This run uses the ASAP7 PDK with modified .lib files. The gates' delay, capacitance and power values were changed, so the results differ from those of the original ASAP7. The other PDK files (.lef, .gds, wire RC) are unchanged.

**src/rtl/flash_light_bank.sv**
```systemverilog
// Multi-channel LED flasher: one shared tick prescaler and CHANNELS independent IDLE/ARMED/FLASH engines.
// Define FLASH_TRIG_SYNC_EN to synchronise and edge-detect asynchronous trigger/cancel levels.
module flash_light_bank #(
    parameter int CHANNELS    = 4,
    parameter int TICK_DIV    = 20000000,
    parameter int FLASH_COUNT = 6,
    parameter int CNT_W       = 4
) (
    input  logic                clk_40MHz,
    input  logic                reset_n,
    input  logic [CHANNELS-1:0] trigger,
    input  logic [CHANNELS-1:0] cancel,
    output logic [CHANNELS-1:0] led,
    output logic [CHANNELS-1:0] busy,
    output logic [CHANNELS-1:0] done,
    output logic                tick
);

    localparam int PRE_W = (TICK_DIV > 1) ? $clog2(TICK_DIV) : 1;
    localparam logic [PRE_W-1:0] PRE_MAX  = PRE_W'(TICK_DIV - 1);
    localparam logic [CNT_W-1:0] CNT_LOAD = CNT_W'(FLASH_COUNT);
    localparam logic [CNT_W-1:0] CNT_ONE  = CNT_W'(1);

    typedef enum logic [1:0] {
        IDLE  = 2'd0,
        ARMED = 2'd1,
        FLASH = 2'd2
    } state_t;

    logic [PRE_W-1:0]    prescaler;
    logic [CHANNELS-1:0] trig_evt;
    logic [CHANNELS-1:0] canc_evt;

    // Free-running prescaler; triggers never restart it so all channels share one tick phase.
    always_ff @(posedge clk_40MHz or negedge reset_n) begin
        if (!reset_n) begin
            prescaler <= '0;
            tick      <= 1'b0;
        end else begin
            tick <= (prescaler == PRE_MAX);
            if (prescaler == PRE_MAX)
                prescaler <= '0;
            else
                prescaler <= prescaler + 1'b1;
        end
    end

`ifdef FLASH_TRIG_SYNC_EN
    logic [CHANNELS-1:0] trig_s1, trig_s2, trig_s3;
    logic [CHANNELS-1:0] canc_s1, canc_s2, canc_s3;

    // Two-flop synchroniser, then a registered rising-edge detector so a held level is one event.
    always_ff @(posedge clk_40MHz or negedge reset_n) begin
        if (!reset_n) begin
            trig_s1  <= '0;
            trig_s2  <= '0;
            trig_s3  <= '0;
            trig_evt <= '0;
            canc_s1  <= '0;
            canc_s2  <= '0;
            canc_s3  <= '0;
            canc_evt <= '0;
        end else begin
            trig_s1  <= trigger;
            trig_s2  <= trig_s1;
            trig_s3  <= trig_s2;
            trig_evt <= trig_s2 & ~trig_s3;
            canc_s1  <= cancel;
            canc_s2  <= canc_s1;
            canc_s3  <= canc_s2;
            canc_evt <= canc_s2 & ~canc_s3;
        end
    end
`else
    assign trig_evt = trigger;
    assign canc_evt = cancel;
`endif

    for (genvar i = 0; i < CHANNELS; i++) begin : g_ch
        state_t           state;
        logic [CNT_W-1:0] cnt;
        logic             pending;
        logic             led_q;
        logic             busy_q;
        logic             done_q;

        // A trigger always lands in pending, even on the tick that consumes the previous one,
        // so a trigger coincident with tick is served on the following tick.
        always_ff @(posedge clk_40MHz or negedge reset_n) begin
            if (!reset_n) begin
                state   <= IDLE;
                cnt     <= '0;
                pending <= 1'b0;
                led_q   <= 1'b0;
                busy_q  <= 1'b0;
                done_q  <= 1'b0;
            end else if (canc_evt[i]) begin
                state   <= IDLE;
                cnt     <= '0;
                pending <= 1'b0;
                led_q   <= 1'b0;
                busy_q  <= 1'b0;
                done_q  <= 1'b0;
            end else begin
                done_q  <= 1'b0;
                pending <= trig_evt[i] | (pending & ~(tick & (state != IDLE)));
                case (state)
                    IDLE: begin
                        if (pending) begin
                            state  <= ARMED;
                            busy_q <= 1'b1;
                        end
                    end
                    ARMED: begin
                        if (tick) begin
                            state <= FLASH;
                            cnt   <= CNT_LOAD;
                            led_q <= 1'b1;
                        end
                    end
                    FLASH: begin
                        if (tick) begin
                            if (pending) begin
                                cnt   <= CNT_LOAD;
                                led_q <= 1'b1;
                            end else if (cnt > CNT_ONE) begin
                                cnt   <= cnt - 1'b1;
                                led_q <= ~led_q;
                            end else begin
                                cnt    <= '0;
                                led_q  <= 1'b0;
                                state  <= IDLE;
                                busy_q <= 1'b0;
                                done_q <= 1'b1;
                            end
                        end
                    end
                    default: begin
                        state  <= IDLE;
                        busy_q <= 1'b0;
                        led_q  <= 1'b0;
                    end
                endcase
            end
        end

        assign led[i]  = led_q;
        assign busy[i] = busy_q;
        assign done[i] = done_q;
    end

endmodule

```
**config.mk**
```make
export PLATFORM = asap7
export DESIGN_NAME = flash_light_bank
export DESIGN_NICKNAME = d
export VERILOG_FILES = /design/src/rtl/flash_light_bank.sv
export SDC_FILE = /design/constraint.sdc
export NUM_CORES = 1
export LEC_CHECK = 0
export ABC_AREA = 1
export BUFFER_PORTS_ARGS = -buffer_cell BUFx4_ASAP7_75t_R
export CORE_MARGIN = 1.2
export CORE_UTILIZATION = 57
export CORNER = TC
export CTS_BUF_LIST = BUFx2_ASAP7_75t_R
export DETAILED_ROUTE_END_ITERATION = 6
export PLACE_DENSITY = 0.83
export SLEW_MARGIN = 25
export SYNTH_ARGS = -nofsm -noshare
export SYNTH_HDL_FRONTEND = slang
export SYNTH_SLANG_ARGS = --single-unit
export TC_NLDM_LIB_FILES = /design/modified/asap7sc7p5t_AO_RVT_TT_nldm_211120.lib /design/modified/asap7sc7p5t_INVBUF_RVT_TT_nldm_220122.lib /design/modified/asap7sc7p5t_OA_RVT_TT_nldm_211120.lib /design/modified/asap7sc7p5t_SIMPLE_RVT_TT_nldm_211120.lib /design/modified/asap7sc7p5t_SEQ_RVT_TT_nldm_220123.lib
export TNS_END_PERCENT = 20
```
**constraint.sdc**
```tcl
# times in ps, capacitances in fF
create_clock -name clk_40MHz -period 173 [get_ports clk_40MHz]
set_clock_uncertainty 15 [all_clocks]
set_input_delay 51.9 -clock clk_40MHz [delete_from_list [all_inputs] [get_ports clk_40MHz]]
set_output_delay 51.9 -clock clk_40MHz [all_outputs]
set_load 5 [all_outputs]
```
**asap7_excerpts/config.mk**
```make
# Some lines of asap7/config.mk
# The design's config.mk overrides what is set with ?=.
export DONT_USE_CELLS          = *x1p*_ASAP7* *xp*_ASAP7*
export DONT_USE_CELLS          += SDF* ICG*
export PLACE_DENSITY ?= 0.60
export MIN_ROUTING_LAYER       ?= M2
export MIN_CLK_ROUTING_LAYER   ?= M4
export MAX_ROUTING_LAYER       ?= M7
```
**asap7_excerpts/tech.lef**
```lef
# Some lines of asap7/lef/asap7_tech_1x_201209.lef
LAYER M2
  TYPE ROUTING ;
  DIRECTION HORIZONTAL ;
  WIDTH 0.018 ;
  PITCH 0.045 0.036 ;
END M2
LAYER M3
  TYPE ROUTING ;
  DIRECTION VERTICAL ;
  PITCH 0.036 ;
  WIDTH 0.018 ;
END M3
LAYER M4
  TYPE ROUTING ;
  DIRECTION HORIZONTAL ;
  PITCH 0.048 ;
  WIDTH 0.024 ;
END M4
LAYER M5
  TYPE ROUTING ;
  DIRECTION VERTICAL ;
  PITCH 0.048 ;
  WIDTH 0.024 ;
END M5
LAYER M6
  TYPE ROUTING ;
  DIRECTION HORIZONTAL ;
  PITCH 0.064 ;
  WIDTH 0.032 ;
END M6
LAYER M7
  TYPE ROUTING ;
  DIRECTION VERTICAL ;
  PITCH 0.064 ;
  WIDTH 0.032 ;
  TYPE ROUTING ;
  DIRECTION VERTICAL ;
END M7
# Some lines of asap7/lef/asap7sc7p5t_28_R_1x_220121a.lef
SITE asap7sc7p5t
  CLASS CORE ;
  SIZE 0.054 BY 0.270 ;
END asap7sc7p5t
```
**asap7_excerpts/setRC.tcl**
```tcl
# Some lines of asap7/setRC.tcl
# kohm/um and fF/um, for estimates until the routed wires are extracted.
set_layer_rc -layer M2 -resistance 4.62311E-02 -capacitance 1.84542E-01
set_layer_rc -layer M3 -resistance 3.63251E-02 -capacitance 1.53955E-01
set_layer_rc -layer M4 -resistance 2.03083E-02 -capacitance 1.89434E-01
set_layer_rc -layer M5 -resistance 1.93005E-02 -capacitance 1.71593E-01
set_layer_rc -layer M6 -resistance 1.18619E-02 -capacitance 1.76146E-01
set_layer_rc -layer M7 -resistance 1.25311E-02 -capacitance 1.47030E-01
set_wire_rc -signal -resistance 3.23151E-02 -capacitance 1.73323E-01
set_wire_rc -clock -resistance 5.13971E-02 -capacitance 1.44549E-01
```
**asap7_excerpts/modified/cells.lib**
```liberty
/* modified .lib: these are not the original PDK's values */
/* Excerpt of the modified library that the flow read. It holds, for a selection of cell families,
   the type with the most instances after synthesis (run 1). Some cells of the worst setup path
   after synthesis (run 1) are included. Some of that path's arcs have their delay table, with only
   the index points near the path's slews and loads. Of an arc's conditions, only those that set its
   delay on the path are kept. The other tables are samples, cut to their first index points. All
   files have the units and conditions of the first. Other cells, attributes and tables are omitted.
   */
/* /design/modified/asap7sc7p5t_AO_RVT_TT_nldm_211120.lib (modified) */
library (asap7sc7p5t_AO_RVT_TT_nldm_211120) {
  delay_model : table_lookup;
  capacitive_load_unit (1,ff);
  leakage_power_unit : "1pW";
  time_unit : "1ps";
  voltage_unit : "1V";
  nom_voltage : 0.7;
  lu_table_template (delay_template_7x7_x1) {
    variable_1 : input_net_transition;
    variable_2 : total_output_net_capacitance;
  }
  cell (AOI21x1_ASAP7_75t_R) {
    area : 0.11664;
    leakage_power () {
      value : 128.229;
    }
    pin (Y) {
      direction : output;
      function : "(!A1 * !B) + (!A2 * !B)";
      timing () {
        related_pin : "B";
        timing_sense : negative_unate;
        timing_type : combinational;
        when : "(A1 * !A2)";
        cell_fall (delay_template_7x7_x1) {
          index_1 ("20, 40");
          index_2 ("1.44, 2.88, 5.76");
          values ( \
            "7.1928, 9.35059, 13.2375", \
            "9.55751, 12.5059, 17.1587" \
          );
        }
      }
    }
    pin (A1) {
      direction : input;
      capacitance : 1.3684;
      rise_capacitance : 1.35156;
      fall_capacitance : 1.3684;
    }
    pin (A2) {
      direction : input;
      capacitance : 1.18485;
      rise_capacitance : 1.18485;
      fall_capacitance : 1.18383;
    }
    pin (B) {
      direction : input;
      capacitance : 1.39528;
      rise_capacitance : 1.39528;
      fall_capacitance : 1.39285;
    }
  }
}
/* /design/modified/asap7sc7p5t_INVBUF_RVT_TT_nldm_220122.lib (modified) */
library (asap7sc7p5t_INVBUF_RVT_TT_nldm_211120) {
  lu_table_template (delay_template_7x7_x1) {
    variable_1 : input_net_transition;
    variable_2 : total_output_net_capacitance;
  }
  cell (BUFx2_ASAP7_75t_R) {
    area : 0.0729;
    leakage_power () {
      value : 139.155;
    }
    pin (Y) {
      direction : output;
      function : "A";
    }
    pin (A) {
      direction : input;
      capacitance : 0.582364;
      rise_capacitance : 0.582364;
      fall_capacitance : 0.582311;
    }
  }
  cell (BUFx3_ASAP7_75t_R) {
    area : 0.08748;
    pin (Y) {
      direction : output;
      function : "A";
      timing () {
        related_pin : "A";
        timing_sense : positive_unate;
        timing_type : combinational;
        cell_rise (delay_template_7x7_x1) {
          index_1 ("20, 40");
          index_2 ("11.52, 23.04, 46.08");
          values ( \
            "20.1615, 29.0744, 46.789", \
            "23.3322, 32.2356, 49.8656" \
          );
        }
      }
    }
    pin (A) {
      direction : input;
      capacitance : 0.686253;
      rise_capacitance : 0.686253;
      fall_capacitance : 0.686227;
    }
  }
  cell (INVx1_ASAP7_75t_R) {
    area : 0.04374;
    leakage_power () {
      value : 80.8309;
    }
    pin (Y) {
      direction : output;
      function : "!A";
      timing () {
        related_pin : "A";
        timing_sense : negative_unate;
        timing_type : combinational;
        cell_rise (delay_template_7x7_x1) {
          index_1 ("10, 20, 40");
          index_2 ("0.72, 1.44, 2.88, 5.76, 11.52");
          values ( \
            "6.95949, 9.29272, 13.8503, 22.9904, 41.1532", \
            "9.27456, 12.2149, 16.9317, 25.966, 44.0334", \
            "12.5519, 16.5589, 22.5889, 31.9695, 50.0104" \
          );
        }
      }
    }
    pin (A) {
      direction : input;
      capacitance : 0.632327;
      rise_capacitance : 0.632327;
      fall_capacitance : 0.63204;
    }
  }
}
/* /design/modified/asap7sc7p5t_OA_RVT_TT_nldm_211120.lib (modified) */
library (asap7sc7p5t_OA_RVT_TT_nldm_211120) {
  lu_table_template (delay_template_7x7_x1) {
    variable_1 : input_net_transition;
    variable_2 : total_output_net_capacitance;
  }
  cell (OAI21x1_ASAP7_75t_R) {
    area : 0.11664;
    leakage_power () {
      value : 137.283;
    }
    pin (Y) {
      direction : output;
      function : "(!A1 * !A2) + (!B)";
      timing () {
        related_pin : "A1";
        timing_sense : negative_unate;
        timing_type : combinational;
        cell_rise (delay_template_7x7_x1) {
          index_1 ("5, 10");
          index_2 ("0.72, 1.44, 2.88");
          values ( \
            "7.1288, 9.09517, 12.9977", \
            "8.17553, 10.1616, 14.0888" \
          );
        }
      }
    }
    pin (A1) {
      direction : input;
      capacitance : 1.29038;
      rise_capacitance : 1.29038;
      fall_capacitance : 1.27258;
    }
    pin (A2) {
      direction : input;
      capacitance : 1.1049;
      rise_capacitance : 1.1049;
      fall_capacitance : 1.10481;
    }
    pin (B) {
      direction : input;
      capacitance : 1.4508;
      rise_capacitance : 1.44832;
      fall_capacitance : 1.4508;
    }
  }
}
/* /design/modified/asap7sc7p5t_SIMPLE_RVT_TT_nldm_211120.lib (modified) */
library (asap7sc7p5t_SIMPLE_RVT_TT_nldm_211120) {
  lu_table_template (delay_template_7x7_x1) {
    variable_1 : input_net_transition;
    variable_2 : total_output_net_capacitance;
  }
  power_lut_template (power_template_7x7_x1) {
    variable_1 : input_transition_time;
    variable_2 : total_output_net_capacitance;
  }
  cell (AND4x1_ASAP7_75t_R) {
    area : 0.10206;
    leakage_power () {
      value : 70.0171;
    }
    pin (Y) {
      direction : output;
      function : "(A * B * C * D)";
      timing () {
        related_pin : "A";
        timing_sense : positive_unate;
        timing_type : combinational;
        cell_rise (delay_template_7x7_x1) {
          index_1 ("5, 10, 20");
          index_2 ("0.72, 1.44");
          values ( \
            "22.9821, 26.5818", \
            "23.9671, 27.5976", \
            "26.2475, 29.8433" \
          );
        }
      }
    }
    pin (A) {
      direction : input;
      capacitance : 0.838414;
      rise_capacitance : 0.836783;
      fall_capacitance : 0.838414;
    }
    pin (B) {
      direction : input;
      capacitance : 0.779055;
      rise_capacitance : 0.779055;
      fall_capacitance : 0.763048;
    }
    pin (C) {
      direction : input;
      capacitance : 0.774519;
      rise_capacitance : 0.774519;
      fall_capacitance : 0.755887;
    }
    pin (D) {
      direction : input;
      capacitance : 0.800568;
      rise_capacitance : 0.800568;
      fall_capacitance : 0.782271;
    }
  }
  cell (NAND2x1_ASAP7_75t_R) {
    area : 0.08748;
    leakage_power () {
      value : 110.395;
    }
    pin (Y) {
      direction : output;
      function : "(!A) + (!B)";
      timing () {
        related_pin : "A";
        timing_sense : negative_unate;
        timing_type : combinational;
        cell_rise (delay_template_7x7_x1) {
          index_1 ("5, 10");
          index_2 ("0.72, 1.44, 2.88");
          values ( \
            "8.19791, 10.5396, 15.107", \
            "9.55307, 11.9717, 16.5238" \
          );
        }
      }
    }
    pin (A) {
      direction : input;
      capacitance : 1.04959;
      rise_capacitance : 1.04959;
      fall_capacitance : 1.01121;
    }
    pin (B) {
      direction : input;
      capacitance : 1.04975;
      rise_capacitance : 1.04817;
      fall_capacitance : 1.04975;
    }
  }
  cell (NOR2x1_ASAP7_75t_R) {
    area : 0.08748;
    leakage_power () {
      value : 118.991;
    }
    pin (Y) {
      direction : output;
      function : "(!A * !B)";
      timing () {
        related_pin : "A";
        timing_sense : negative_unate;
        timing_type : combinational;
        cell_rise (delay_template_7x7_x1) {
          index_1 ("5, 10");
          index_2 ("0.72, 1.44, 2.88");
          values ( \
            "7.97669, 10.388, 15.1384", \
            "9.26898, 11.6994, 16.4744" \
          );
        }
      }
    }
    pin (A) {
      direction : input;
      capacitance : 1.12152;
      rise_capacitance : 1.07939;
      fall_capacitance : 1.12152;
    }
    pin (B) {
      direction : input;
      capacitance : 1.13924;
      rise_capacitance : 1.13924;
      fall_capacitance : 1.13648;
    }
  }
  cell (OR2x2_ASAP7_75t_R) {
    area : 0.08748;
    pin (Y) {
      direction : output;
      function : "(A) + (B)";
      timing () {
        related_pin : "A";
        timing_sense : positive_unate;
        timing_type : combinational;
        cell_rise (delay_template_7x7_x1) {
          index_1 ("5, 10, 20");
          index_2 ("1.44, 2.88");
          values ( \
            "9.53195, 11.27", \
            "10.4408, 12.1871", \
            "12.1756, 13.8994" \
          );
        }
      }
    }
    pin (A) {
      direction : input;
      capacitance : 0.516851;
      rise_capacitance : 0.505367;
      fall_capacitance : 0.516851;
    }
    pin (B) {
      direction : input;
      capacitance : 0.531179;
      rise_capacitance : 0.531179;
      fall_capacitance : 0.52995;
    }
  }
  cell (OR3x1_ASAP7_75t_R) {
    area : 0.08748;
    leakage_power () {
      value : 115.58;
    }
    pin (Y) {
      direction : output;
      function : "(A) + (B) + (C)";
      internal_power () {
        related_pin : "C";
        rise_power (power_template_7x7_x1) {
          index_1 ("5, 10");
          index_2 ("0.72, 1.44, 2.88");
          values ( \
            "0.157455, 0.164043, 0.169727", \
            "0.15165, 0.158115, 0.16483" \
          );
        }
      }
    }
    pin (A) {
      direction : input;
      capacitance : 0.603339;
      rise_capacitance : 0.603339;
      fall_capacitance : 0.6012;
    }
    pin (B) {
      direction : input;
      capacitance : 0.564123;
      rise_capacitance : 0.552578;
      fall_capacitance : 0.564123;
    }
    pin (C) {
      direction : input;
      capacitance : 0.564415;
      rise_capacitance : 0.551792;
      fall_capacitance : 0.564415;
    }
  }
  cell (OR4x1_ASAP7_75t_R) {
    area : 0.10206;
    pin (Y) {
      direction : output;
      function : "(A) + (B) + (C) + (D)";
      timing () {
        related_pin : "C";
        timing_sense : positive_unate;
        timing_type : combinational;
        cell_fall (delay_template_7x7_x1) {
          index_1 ("10, 20");
          index_2 ("0.72, 1.44, 2.88");
          values ( \
            "18.8813, 20.9573, 24.3268", \
            "19.9123, 21.9961, 25.3564" \
          );
        }
      }
    }
    pin (A) {
      direction : input;
      capacitance : 0.608098;
      rise_capacitance : 0.608098;
      fall_capacitance : 0.604348;
    }
    pin (B) {
      direction : input;
      capacitance : 0.562892;
      rise_capacitance : 0.551895;
      fall_capacitance : 0.562892;
    }
    pin (C) {
      direction : input;
      capacitance : 0.558733;
      rise_capacitance : 0.54777;
      fall_capacitance : 0.558733;
    }
    pin (D) {
      direction : input;
      capacitance : 0.578577;
      rise_capacitance : 0.565888;
      fall_capacitance : 0.578577;
    }
  }
  cell (TIEHIx1_ASAP7_75t_R) {
    area : 0.04374;
    leakage_power () {
      value : 1.0522;
    }
    pin (H) {
      direction : output;
      function : "1";
    }
  }
  cell (XOR2x2_ASAP7_75t_R) {
    area : 0.16038;
    leakage_power () {
      value : 184.257;
    }
    pin (Y) {
      direction : output;
      function : "(A * !B) + (!A * B)";
      timing () {
        related_pin : "A";
        timing_sense : positive_unate;
        timing_type : combinational;
        when : "!B";
        cell_rise (delay_template_7x7_x1) {
          index_1 ("5, 10, 20");
          index_2 ("1.44, 2.88");
          values ( \
            "11.1987, 13.098", \
            "11.7851, 13.6831", \
            "12.8726, 14.7616" \
          );
        }
      }
      internal_power () {
        related_pin : "B";
        when : "!A";
        rise_power (power_template_7x7_x1) {
          index_1 ("5, 10, 20");
          index_2 ("1.44, 2.88, 5.76");
          values ( \
            "0.176273, 0.181785, 0.188832", \
            "0.173778, 0.179595, 0.18674", \
            "0.171297, 0.176476, 0.180625" \
          );
        }
      }
    }
    pin (A) {
      direction : input;
      capacitance : 1.0958;
      rise_capacitance : 0.998585;
      fall_capacitance : 1.0958;
    }
    pin (B) {
      direction : input;
      capacitance : 1.15672;
      rise_capacitance : 1.15672;
      fall_capacitance : 1.14756;
    }
  }
}
/* /design/modified/asap7sc7p5t_SEQ_RVT_TT_nldm_220123.lib (modified) */
library (asap7sc7p5t_SEQ_RVT_TT_nldm_220123) {
  lu_table_template (delay_template_7x7) {
    variable_1 : input_net_transition;
    variable_2 : total_output_net_capacitance;
  }
  power_lut_template (passive_power_template_7x1) {
    variable_1 : input_transition_time;
  }
  cell (DFFASRHQNx1_ASAP7_75t_R) {
    area : 0.37908;
    leakage_power () {
      value : 470.345;
    }
    pin (QN) {
      direction : output;
      function : "IQN";
      timing () {
        related_pin : "CLK";
        timing_sense : non_unate;
        timing_type : rising_edge;
        cell_fall (delay_template_7x7) {
          index_1 ("5, 10, 20");
          index_2 ("2.88, 5.76");
          values ( \
            "49.0678, 58.8711", \
            "50.3301, 60.1334", \
            "52.7835, 62.5885" \
          );
        }
      }
    }
    pin (CLK) {
      direction : input;
      capacitance : 0.546221;
      rise_capacitance : 0.546221;
      fall_capacitance : 0.544093;
      internal_power () {
        when : "(!D * !RESETN * !SETN * !QN)";
        rise_power (passive_power_template_7x1) {
          index_1 ("5, 10");
          values ( \
            "0.242983, 0.240338" \
          );
        }
      }
    }
    pin (D) {
      direction : input;
      capacitance : 0.662781;
      rise_capacitance : 0.662781;
      fall_capacitance : 0.659331;
    }
    pin (RESETN) {
      direction : input;
      capacitance : 0.872952;
      rise_capacitance : 0.872952;
      fall_capacitance : 0.870042;
    }
    pin (SETN) {
      direction : input;
      capacitance : 1.27375;
      rise_capacitance : 1.27114;
      fall_capacitance : 1.27375;
    }
    ff (IQN,IQNN) {
      clear : "!SETN";
      clocked_on : "CLK";
      next_state : "!D";
      preset : "!RESETN";
    }
  }
}
```
The following results are with the modified .lib, not the original.
Word-level counts from Yosys, hierarchy flattened
Cells that the tools add are included.

Bits in registers: 66. Output and inout bits: 13. Logic and storage cells: 236.

$add $sub $neg: 5. Order comparisons: 4. Eq/ne operators: 37. Multiplexer cells: 116. Bitwise gates (word level): 20. Reductions and logical operators: 28.

Operators by type and width (count): 2-to-1 mux 4 bit (17); 2-to-1 mux 1 bit (61); inequality test 3 bit (second input constant) (20); 2-to-1 mux 2 bit (21); AND reduction 5 bit (8); one-hot mux 4 bit (2 select lines) (4); adder 25 x 1 -> 25 bit (second input constant) (1); == test 25 bit (second input constant) (1); 2-to-1 mux 25 bit (1); one-hot mux 1 bit (3 select lines) (8); one-hot mux 2 bit (3 select lines) (4); AND reduction 3 bit (8); greater-than comparator 4 x 1 -> 1 bit (second input constant) (4); inequality test 2 bit (second input constant) (8); subtractor 4 x 1 -> 4 bit (second input constant) (4); nonzero test 3 bit (4); bitwise AND 1 bit (8); == test 2 x 1 -> 1 bit (second input constant) (4); == test 2 bit (second input constant) (4); logical NOT 2 bit (4); inverter 1 bit (8); nonzero test 2 bit (4); bitwise OR 1 bit (4).

Depth between registers and ports, before layout
Gate-level depths: netlist (run 1).

Depth after elaboration: 6. Gate-level depth with buffers: 7.

Worst setup path after synthesis (run 1)
OpenSTA, ideal clock, no wires.

Path type: register to register. Start: register tick. End: register g_ch[2].busy_q. Setup time: 13.2 ps. Arrival: 149.9 ps. Setup slack: -5.0 ps. Cell stages (with the launch flop): 7. Buffers on the path: 1. Cell sequence: DFFASRHQNx1 -> INVx1 -> BUFx3 -> AOI21x1 -> OR4x1 -> INVx1 -> OR2x2.

Longest elaborated chain between the ends: 2.

Ends and longest elaborated chain: start, declared (RTL line 16) `output logic tick`; start signal, assigned (RTL line 40) `tick <= (prescaler == PRE_MAX);`; inequality test 3 bit (no source line); AND reduction 5 bit (no source line); end signal, assigned (RTL line 95) `busy_q <= 1'b0;`; end signal, assigned (RTL line 102) `busy_q <= 1'b0;`; end signal, assigned (RTL line 111) `busy_q <= 1'b1;`; end, declared (RTL line 84) `logic busy_q;`.

No other way between the ends. A chain may end at the register's enable or synchronous reset.

Worst setup path after layout (run 1)
Start: register tick. End: output port tick.

No word-level cell between the ends.

The excerpt's cells in the synthesized netlist (run 1)
Instances and area: INVx1 (count 78, area of all instances 3.412 um^2); DFFASRHQNx1 (count 66, area of all instances 25.019 um^2); OR3x1 (count 51, area of all instances 4.461 um^2); NAND2x1 (count 25, area of all instances 2.187 um^2); AOI21x1 (count 24, area of all instances 2.799 um^2); OR4x1 (count 23, area of all instances 2.347 um^2); XOR2x2 (count 22, area of all instances 3.528 um^2); OR2x2 (count 20, area of all instances 1.750 um^2); BUFx2 (count 20, area of all instances 1.458 um^2); NOR2x1 (count 18, area of all instances 1.575 um^2); OAI21x1 (count 16, area of all instances 1.866 um^2); AND4x1 (count 4, area of all instances 0.408 um^2); BUFx3 (count 1, area of all instances 0.087 um^2); TIEHIx1 (count 1, area of all instances 0.044 um^2); other types (16) (count 62, area of all instances 7.465 um^2); all cells (count 431, area of all instances 58.407 um^2).

Slew, load and delay along the worst setup path after synthesis (run 1)
OpenSTA, ideal clock, no wires.

Path type: register to register. Clock arrival at the launching flip-flop: 0.0 ps.

Arcs: DFFASRHQNx1 (timing arc CLK -> QN, edges rise -> fall, input slew 0.0 ps, fanout 5, load capacitance 3.75 fF, arc delay 50.8 ps); INVx1 (timing arc A -> Y, edges fall -> rise, input slew 31.9 ps, fanout 6, load capacitance 4.46 fF, arc delay 25.4 ps); BUFx3 (timing arc A -> Y, edges rise -> rise, input slew 35.6 ps, fanout 10, load capacitance 14.64 fF, arc delay 25.1 ps); AOI21x1 (timing arc B -> Y, edges rise -> fall, input slew 27.2 ps, fanout 3, load capacitance 2.76 fF, arc delay 10.3 ps); OR4x1 (timing arc C -> Y, edges fall -> fall, input slew 13.0 ps, fanout 2, load capacitance 2.08 fF, arc delay 22.8 ps); INVx1 (timing arc A -> Y, edges fall -> rise, input slew 12.0 ps, fanout 1, load capacitance 0.51 fF, arc delay 6.7 ps); OR2x2 (timing arc A -> Y, edges rise -> rise, input slew 6.9 ps, fanout 1, load capacitance 0.66 fF, arc delay 8.9 ps).

Arrival: 149.9 ps. Data required time: 144.8 ps. Setup slack: -5.0 ps.

The following results are with the modified .lib, not the original.
==> results of run 1 <==
## Yosys cell counts
cell,n
OA21x2,9
NAND3x1,2
BUFx2,20
AND4x1,4
NOR2x2,4
OR3x1,51
BUFx3,1
OAI21x1,16
XNOR2x2,4
DFFASRHQNx1,66
OAI22x1,2
AND3x1,1
AND2x2,4
AOI21x1,24
INVx1,78
AO221x1,1
OR4x1,23
NAND2x1,25
AOI211x1,3
AO22x1,5
AO31x2,1
OR2x6,1
XOR2x2,22
NOR2x1,18
TIEHIx1,1
OR5x1,1
OR2x2,20
AO21x1,18
AOI22x1,5
AO32x1,1
## worst min-delay path by stage
stage | start | end | slack, ps | cells after the start
global placement | g_ch[3].cnt[3] | g_ch[3].cnt[3] | 24 | 1
finish | reset_n | g_ch[2].led_q | 7 | 2
floorplan | reset_n | g_ch[0].busy_q | 21 | 0
global route | reset_n | g_ch[2].pending | 6 | 2
detailed placement | g_ch[3].cnt[3] | g_ch[3].cnt[3] | 24 | 1
CTS | reset_n | g_ch[2].led_q | 7 | 2
## state kept, by name (all words and copies together) (netlist names)
name          cells
g_ch.led_q        4
prescaler        25
g_ch.cnt         16
g_ch.pending      4
g_ch.state        8
g_ch.done_q       4
g_ch.busy_q       4
tick              1
## per-stage QoR
step | util [%] | total power, mW | std cells | TNS (ps) | area (µm²)
6_report | 72.33 | 1.383 | 639 | -59.38 | 70.61
5_1_grt | 72.33 | 1.433 | 639 | -157.7 | 70.61
4_1_cts | 71.85 | 1.376 | 635 | -70.78 | 70.14
3_5_place_dp | 69.92 | 1.089 | 615 | 0 | 68.26
3_3_place_gp | 69.92 | 1.078 | 615 | 0 | 68.26
2_1_floorplan | - | 0.9630 | 496 | -2.074 | 61.27
## logic make-up (layout without fill, tap and decap cells)
| logic type | count (synthesis) | count (layout) | share of synthesized area [%] |
|---|---|---|---|
| DFF | 66 | 66 | 42.84 |
| buffers and inverters | 99 | 170 | 8.487 |
| other | 1 | 66 | 0.07489 |
| and+or+nand+nor | 154 | 154 | 24.59 |
| xor gates and xnor gates | 26 | 26 | 7.139 |
| AOI/OAI and AO/OA | 85 | 85 | 16.87 |
## routing by layer
metal  up-vias  global-route usage [%]  share of wire [%]
M1        1609                       -                  -
M2        2211                   18.89                 36
M3         233                   17.71                 53
M4          24                   1.660                8.4
M5           0                   2.566                2.5
M6           0                       0                  0
M7           -                       0                  0
## final cells by class
cell class | count | share of cell area, %
multi-input combinational | 265 | 40.45
inverter | 78 | 4.852
clock buffer | 10 | 1.032
clock inverter | 5 | 0.6401
timing repair buffer | 77 | 10.53
tap | 72 | 2.973
tie | 66 | 4.088
sequential | 66 | 35.43
## where the power goes
part	internal, mW	switching [mW]	leakage [nW]	total (mW)
Sequential	0.352	0.0414	16.6	0.394
Clock	0.0809	0.190	1.54	0.271
Combinational	0.328	0.390	46.7	0.718
## what timing repair did
item | 4_1_cts | 5_1_grt
setup buffers | 4 | 4
resized for setup | 20 | 3
hold buffers | 1 | 0
endpoints found under the setup margin | 12 | 27
pin swaps | 0 | 2
hold endpoints to repair | 3 | 0
## worst max-delay path, stage by stage, from the launching register on
cell and delay, ps:
DFFASRHQNx1 49, INVx2 11, BUFx6f 10, BUFx6f 9
==> metrics, run 1 <==
DRC viols=0; die width=12.52 µm; Site Rows=36; synth warn=1; crit path max fanout=2; post-synthesis cell area=58.41 µm²; area of the multi-input gates=28.56 µm²; Vias/cell=6.380; wire length on M4=84 µm; H-tree lvl count=3; Area Overhead vs Synth=20.89%; die area=156.8 µm²; # port buffers=22; register area=25.02 µm²; drt total wl=1.000 mm; TritonCTS clock tree=done; Clock Pin Slew Worst Setup and Hold Paths=23 ps; # setup viols final=13; Hold Crit Class=in2async; Synth Area per Inst=0.1355 µm²; maximum buffer depth of the clock tree=2; status=finished with violations; Gate Count Post-Synth=431; final worst slack=-10.89 ps; commonest non-fill, non-tap cell in the layout=INVx1; Synth cell types=30; largest net degree at the start of global routing=27; crit start category=flop; final HPWL from detailed placement=784.4 µm; P_leak=64.78 nW; Initial DRC Count=109; Slew Viols, Final=0; r2r worst-path depth=7; Pwr Density=19,580 nW/µm²; min cycle time layout=183.9 ps; sequential-to-total area share from yosys stat=42.84%; gr usage total=8.379%; final worst-path cycle share=106.3%; Core Area=97.63 µm²; Die H=12.52 µm; failing checks=negative setup slack; Req. time, crit path=106 ps; Max transition margin=82.64%; CTS Root Buffer Type=BUFx2; total gr overflow=0; r2r setup slk=-6 ps; R2R Path Start=tick; Num CTS Buffers=9; Nets=573; number of max-cap violations=0; first-pass GRT wire length=1.714 mm; Clk Latency, worst-skew pair=37 ps; CP Data Arrival Time=117 ps; reg2reg end=g_ch[2].cnt[0]; Synth top area share=42.84%; GP Congestion=0.5425; Top Ports=23; Fillers=477; Starting Density=59.83%; Setup crit start=tick; DRT M2 WL=362 µm; ratio of cells with drive above 1 in the final layout=28.40%; CP endpoint kind=primary output; Vias=4,077; clk sink count=66; final hold slack=6.940 ps; Place WS=2.062 ps; worst slew pin tran=55.54 ps; fmax=5.438 GHz; Routed M3 length=527 µm; RSZ-0062 raised after global routing=true; Setup CP Type=reg2out; CP Capture Point=tick; synthesized flop and latch total=66; Routed WL per cell=1.565 µm; ant diodes=0; DR pass1 iterations=4; Fin. Hold Viols=0; most frequent cells in the layout=INVx1 (77), DFFASRHQNx1 (66), TIEHIx1 (66); Synth area leader=DFFASRHQNx1; vias in the first global route=3,959; ANT nets after route=0; IR drop worst, VDD=0.01064 V; top cells by area, synth=DFFASRHQNx1 (43%), OR3x1 (7.6%), XOR2x2 (6.0%), INVx1 (5.8%), AOI21x1 (4.8%)
(Power assumes the default switching activity.)
==> inputs of run 2 (changes only) <==
- ABC_AREA: 1 -> default
The following results are with the modified .lib, not the original.
==> run 2 against run 1 <==
Against the previous run:
- the flow still finishes with violations (negative setup slack)
- design area fell by 6.8%
- register-to-register slack got worse by 6 ps
- final cell count fell by 9.9%
- combinational power fell by 78%
- die area fell by 9.1%
- count of clock-buffer cells in the layout did not move
- power fell by 49%
- non-clock buffer count rose by 19
- worst setup slack got worse by 1.9 ps
- sequential power fell by 30%
- critical path type is now reg2reg
- critical endpoint is now g_ch[1].busy_q
==> metrics, run 2 <==
status=finished with violations; failing checks=negative setup slack; R2R Path Start=tick; P_leak=63.84 nW (-1.5%); TritonCTS clock tree=done; Fillers=381 (-20%); Psw=0.2892 mW (-53%); Synth top area share=48.24% (+5.4 points); Initial DRC Count=76 (-30%); Hold Path Origin=cancel[1]; die width=11.94 µm (-4.7%); Slew Viols, Final=0 (unchanged); final core utilization=75.87% (+3.5 points); Top Ports=23 (unchanged); Comb power frac=22.4% (-30 points); ant diodes=0 (unchanged); vias in the first global route=3,480 (-12%); reg2reg end=g_ch[1].busy_q; Vias=3,674 (-9.9%); CTS Root Buffer Type=BUFx2; min cycle time layout=185.7 ps (+1.856 ps); final worst slack=-12.75 ps (-1.856 ps); H-tree lvl count=3 (unchanged); final hold slack=6.096 ps (-0.8445 ps); Req. time, crit path=181 ps (+75 ps); Starting Density=59.78% (about the same); top cells by count, synth=DFFASRHQNx1 (66), INVx1 (45), AO21x1 (29), BUFx2 (22), OR3x1 (22); final HPWL from detailed placement=672.8 µm (-14%); most common cell in the netlist=DFFASRHQNx1; largest net degree at the start of global routing=28 (+3.7%); Fin. Hold Viols=0 (unchanged); worst slew pin tran=56.90 ps (+1.361 ps); hold path depth=2; DR pass1 iterations=4 (unchanged); Post-synth top flop=DFFASRHQNx1; Reg with most FFs=prescaler; fmax=5.384 GHz (-1.0%); area of the multi-input gates=22.98 µm² (-20%); DRC viols=0 (unchanged); Nets=513 (-10%); total gr overflow=0 (unchanged); Synth area leader=DFFASRHQNx1; die area=142.5 µm² (-9.1%); crit path max fanout=9 (+7); ANT nets after route=0 (unchanged); hold endpoint=g_ch[1].cnt[3]; Site Rows=34 (-5.6%); RSZ-0062 raised after global routing=true; clk sink count=66 (unchanged); Gate Count Post-Synth=354 (-18%); top cells by area, synth=DFFASRHQNx1 (48%), XOR2x2 (4.9%), AO21x1 (4.9%), INVx1 (3.8%), OR3x1 (3.7%); Post-DP Area=62.81 µm² (-8.0%); Routed WL per cell=1.542 µm (-1.5%); clock power share=38.5% (+19 points); asr flop ratio synth=100.0% (unchanged); Routed M3 length=464 µm (-12%); Num CTS Buffers=9 (unchanged); Max transition margin=82.22% (-0.43 points); post-synthesis cell area=51.86 µm² (-11%); first-pass GRT wire length=1.507 mm (-12%); switch share=41.26% (-3.7 points); GP Congestion=0.5825 (+7.4%); register area=25.02 µm² (unchanged); # setup viols final=27 (+14); maximum buffer depth of the clock tree=2 (unchanged); ratio of cells with drive above 1 in the final layout=36.22% (+7.8 points); # port buffers=22 (unchanged); number of max-cap violations=0 (unchanged); Clock Pin Slew Worst Setup and Hold Paths=23 ps (about the same); sequential-to-total area share from yosys stat=48.24% (+5.4 points); Core Area=86.75 µm² (-11%); Seq pwr share=39.1% (+11 points); r2r setup slk=-13 ps (-6 ps); Setup TNS=-172.0 ps (-112.6 ps); Setup CP Type=reg2reg; CP endpoint kind=flop; Vias/cell=6.378 (about the same); r2r worst-path depth=7 (unchanged); Largest regs=prescaler (25), g_ch.cnt (16), g_ch.state (8); gr usage total=8.102% (-0.28 points); most frequent cells in the layout=DFFASRHQNx1 (66), TIEHIx1 (66), BUFx3 (65); Hold Crit Class=in2reg; Die H=11.94 µm (-4.7%); CP Data Arrival Time=194 ps (+77 ps); wire length on M4=104 µm (+24%); synthesized flop and latch total=66 (unchanged); Synth Area per Inst=0.1465 µm² (+8.1%); final worst-path cycle share=107.4% (+1.1 points); crit start category=flop; Pwr Density=10,650 nW/µm² (-46%); internal power=0.4117 mW (-46%); Tot Pwr=0.7009 mW (-49%); DRT M2 WL=295 µm (-19%); Clk Latency, worst-skew pair=37 ps (about the same); synth warn=1 (unchanged); drt total wl=888 µm (-11%); Synth cell types=34 (+13%); IR drop worst, VDD=0.003443 V (-68%); Area Overhead vs Synth=26.90%; max FFs per register=25 (unchanged); Finished Cell Area=65.81 µm² (-6.8%)
==> run 2: cell types whose count changed after synthesis, sizes merged, moves of 12 or more <==
cell	delta
INV	-31
OR3	-29
AOI21	-15
AND2	+13
OR2	-15
NOR2	-12
NAND2	-13
AND3	+18
==> run 2: final cells by class <==
cell class | count | area share (%)
clock inverters | 6 | 0.7311
flip-flops and latches | 66 | 38.02
inverters | 47 | 3.301
tie cells | 66 | 4.386
multi-input cells | 217 | 34.91
well taps | 68 | 3.013
clock buffers | 10 | 1.108
repair buffers | 96 | 14.53
==> run 2: per-layer routing <==
layer  up-vias  share of wire (%)  GRT usage [%]
M2        1988                 33          17.53
M4          26                 12          1.975
M7           -                  0              0
M5           0                2.7          2.748
M6           0                  0              0
M3         230                 52          17.27
M1        1430                  -              -
==> run 2: worst max-delay path by stage <==
stage                     endpoint  slack (ps)            from  cells past startpoint
finish              g_ch[1].busy_q         -13            tick                      7
global route                  tick         -17            tick                      3
CTS                        busy[3]         -12  g_ch[3].busy_q                      2
detailed placement   prescaler[21]          -8    prescaler[9]                      6
global placement     prescaler[21]          -6    prescaler[9]                      6
floorplan            prescaler[21]         -16    prescaler[0]                      6
==> run 2: power by group through the flow <==
stage	sequential, mW	clock [mW]	combinational [mW]
finish	0.274	0.270	0.157
global placement	0.282	0	0.147
CTS	0.275	0.273	0.151
floorplan	0.282	0	0.107
detailed placement	0.282	0	0.148
global route	0.275	0.286	0.164
==> run 2: cells by family (layout without fill, tap and decap cells) <==
| group | Yosys count | in the layout | synth area share [%] |
|---|---|---|---|
| buf+inv | 70 | 159 | 7.394 |
| compound gates | 85 | 85 | 17.82 |
| flops | 66 | 66 | 48.24 |
| other cells | 1 | 66 | 0.08434 |
| xor+xnor | 18 | 18 | 5.566 |
| simple gates | 114 | 114 | 20.89 |
==> run 2: critical path, cell delays in order (launching register included) <==
cell and delay [ps]:
DFFASRHQNx1 47, BUFx6f 13, BUFx3 10, BUFx6f 11, OR4x1 16, OA211x2 30
OAI21x1 9, OA211x2 19
==> run 2: repair_timing <==
item / CTS / global route
setup buffers: 5 / 7
resized for setup: 25 / 7
hold endpoints to repair: 2 / 0
hold buffers: 1 / 0
pin swaps: 10 / 6
setup endpoints to repair: 24 / 31
==> run 2: metrics by stage <==
stage / std cells / worst slack, ps
global placement: 547 / -5.623
finish: 576 / -12.75
global route: 576 / -17.04
floorplan: 419 / -16.02
detailed placement: 547 / -8.267
CTS: 569 / -11.56
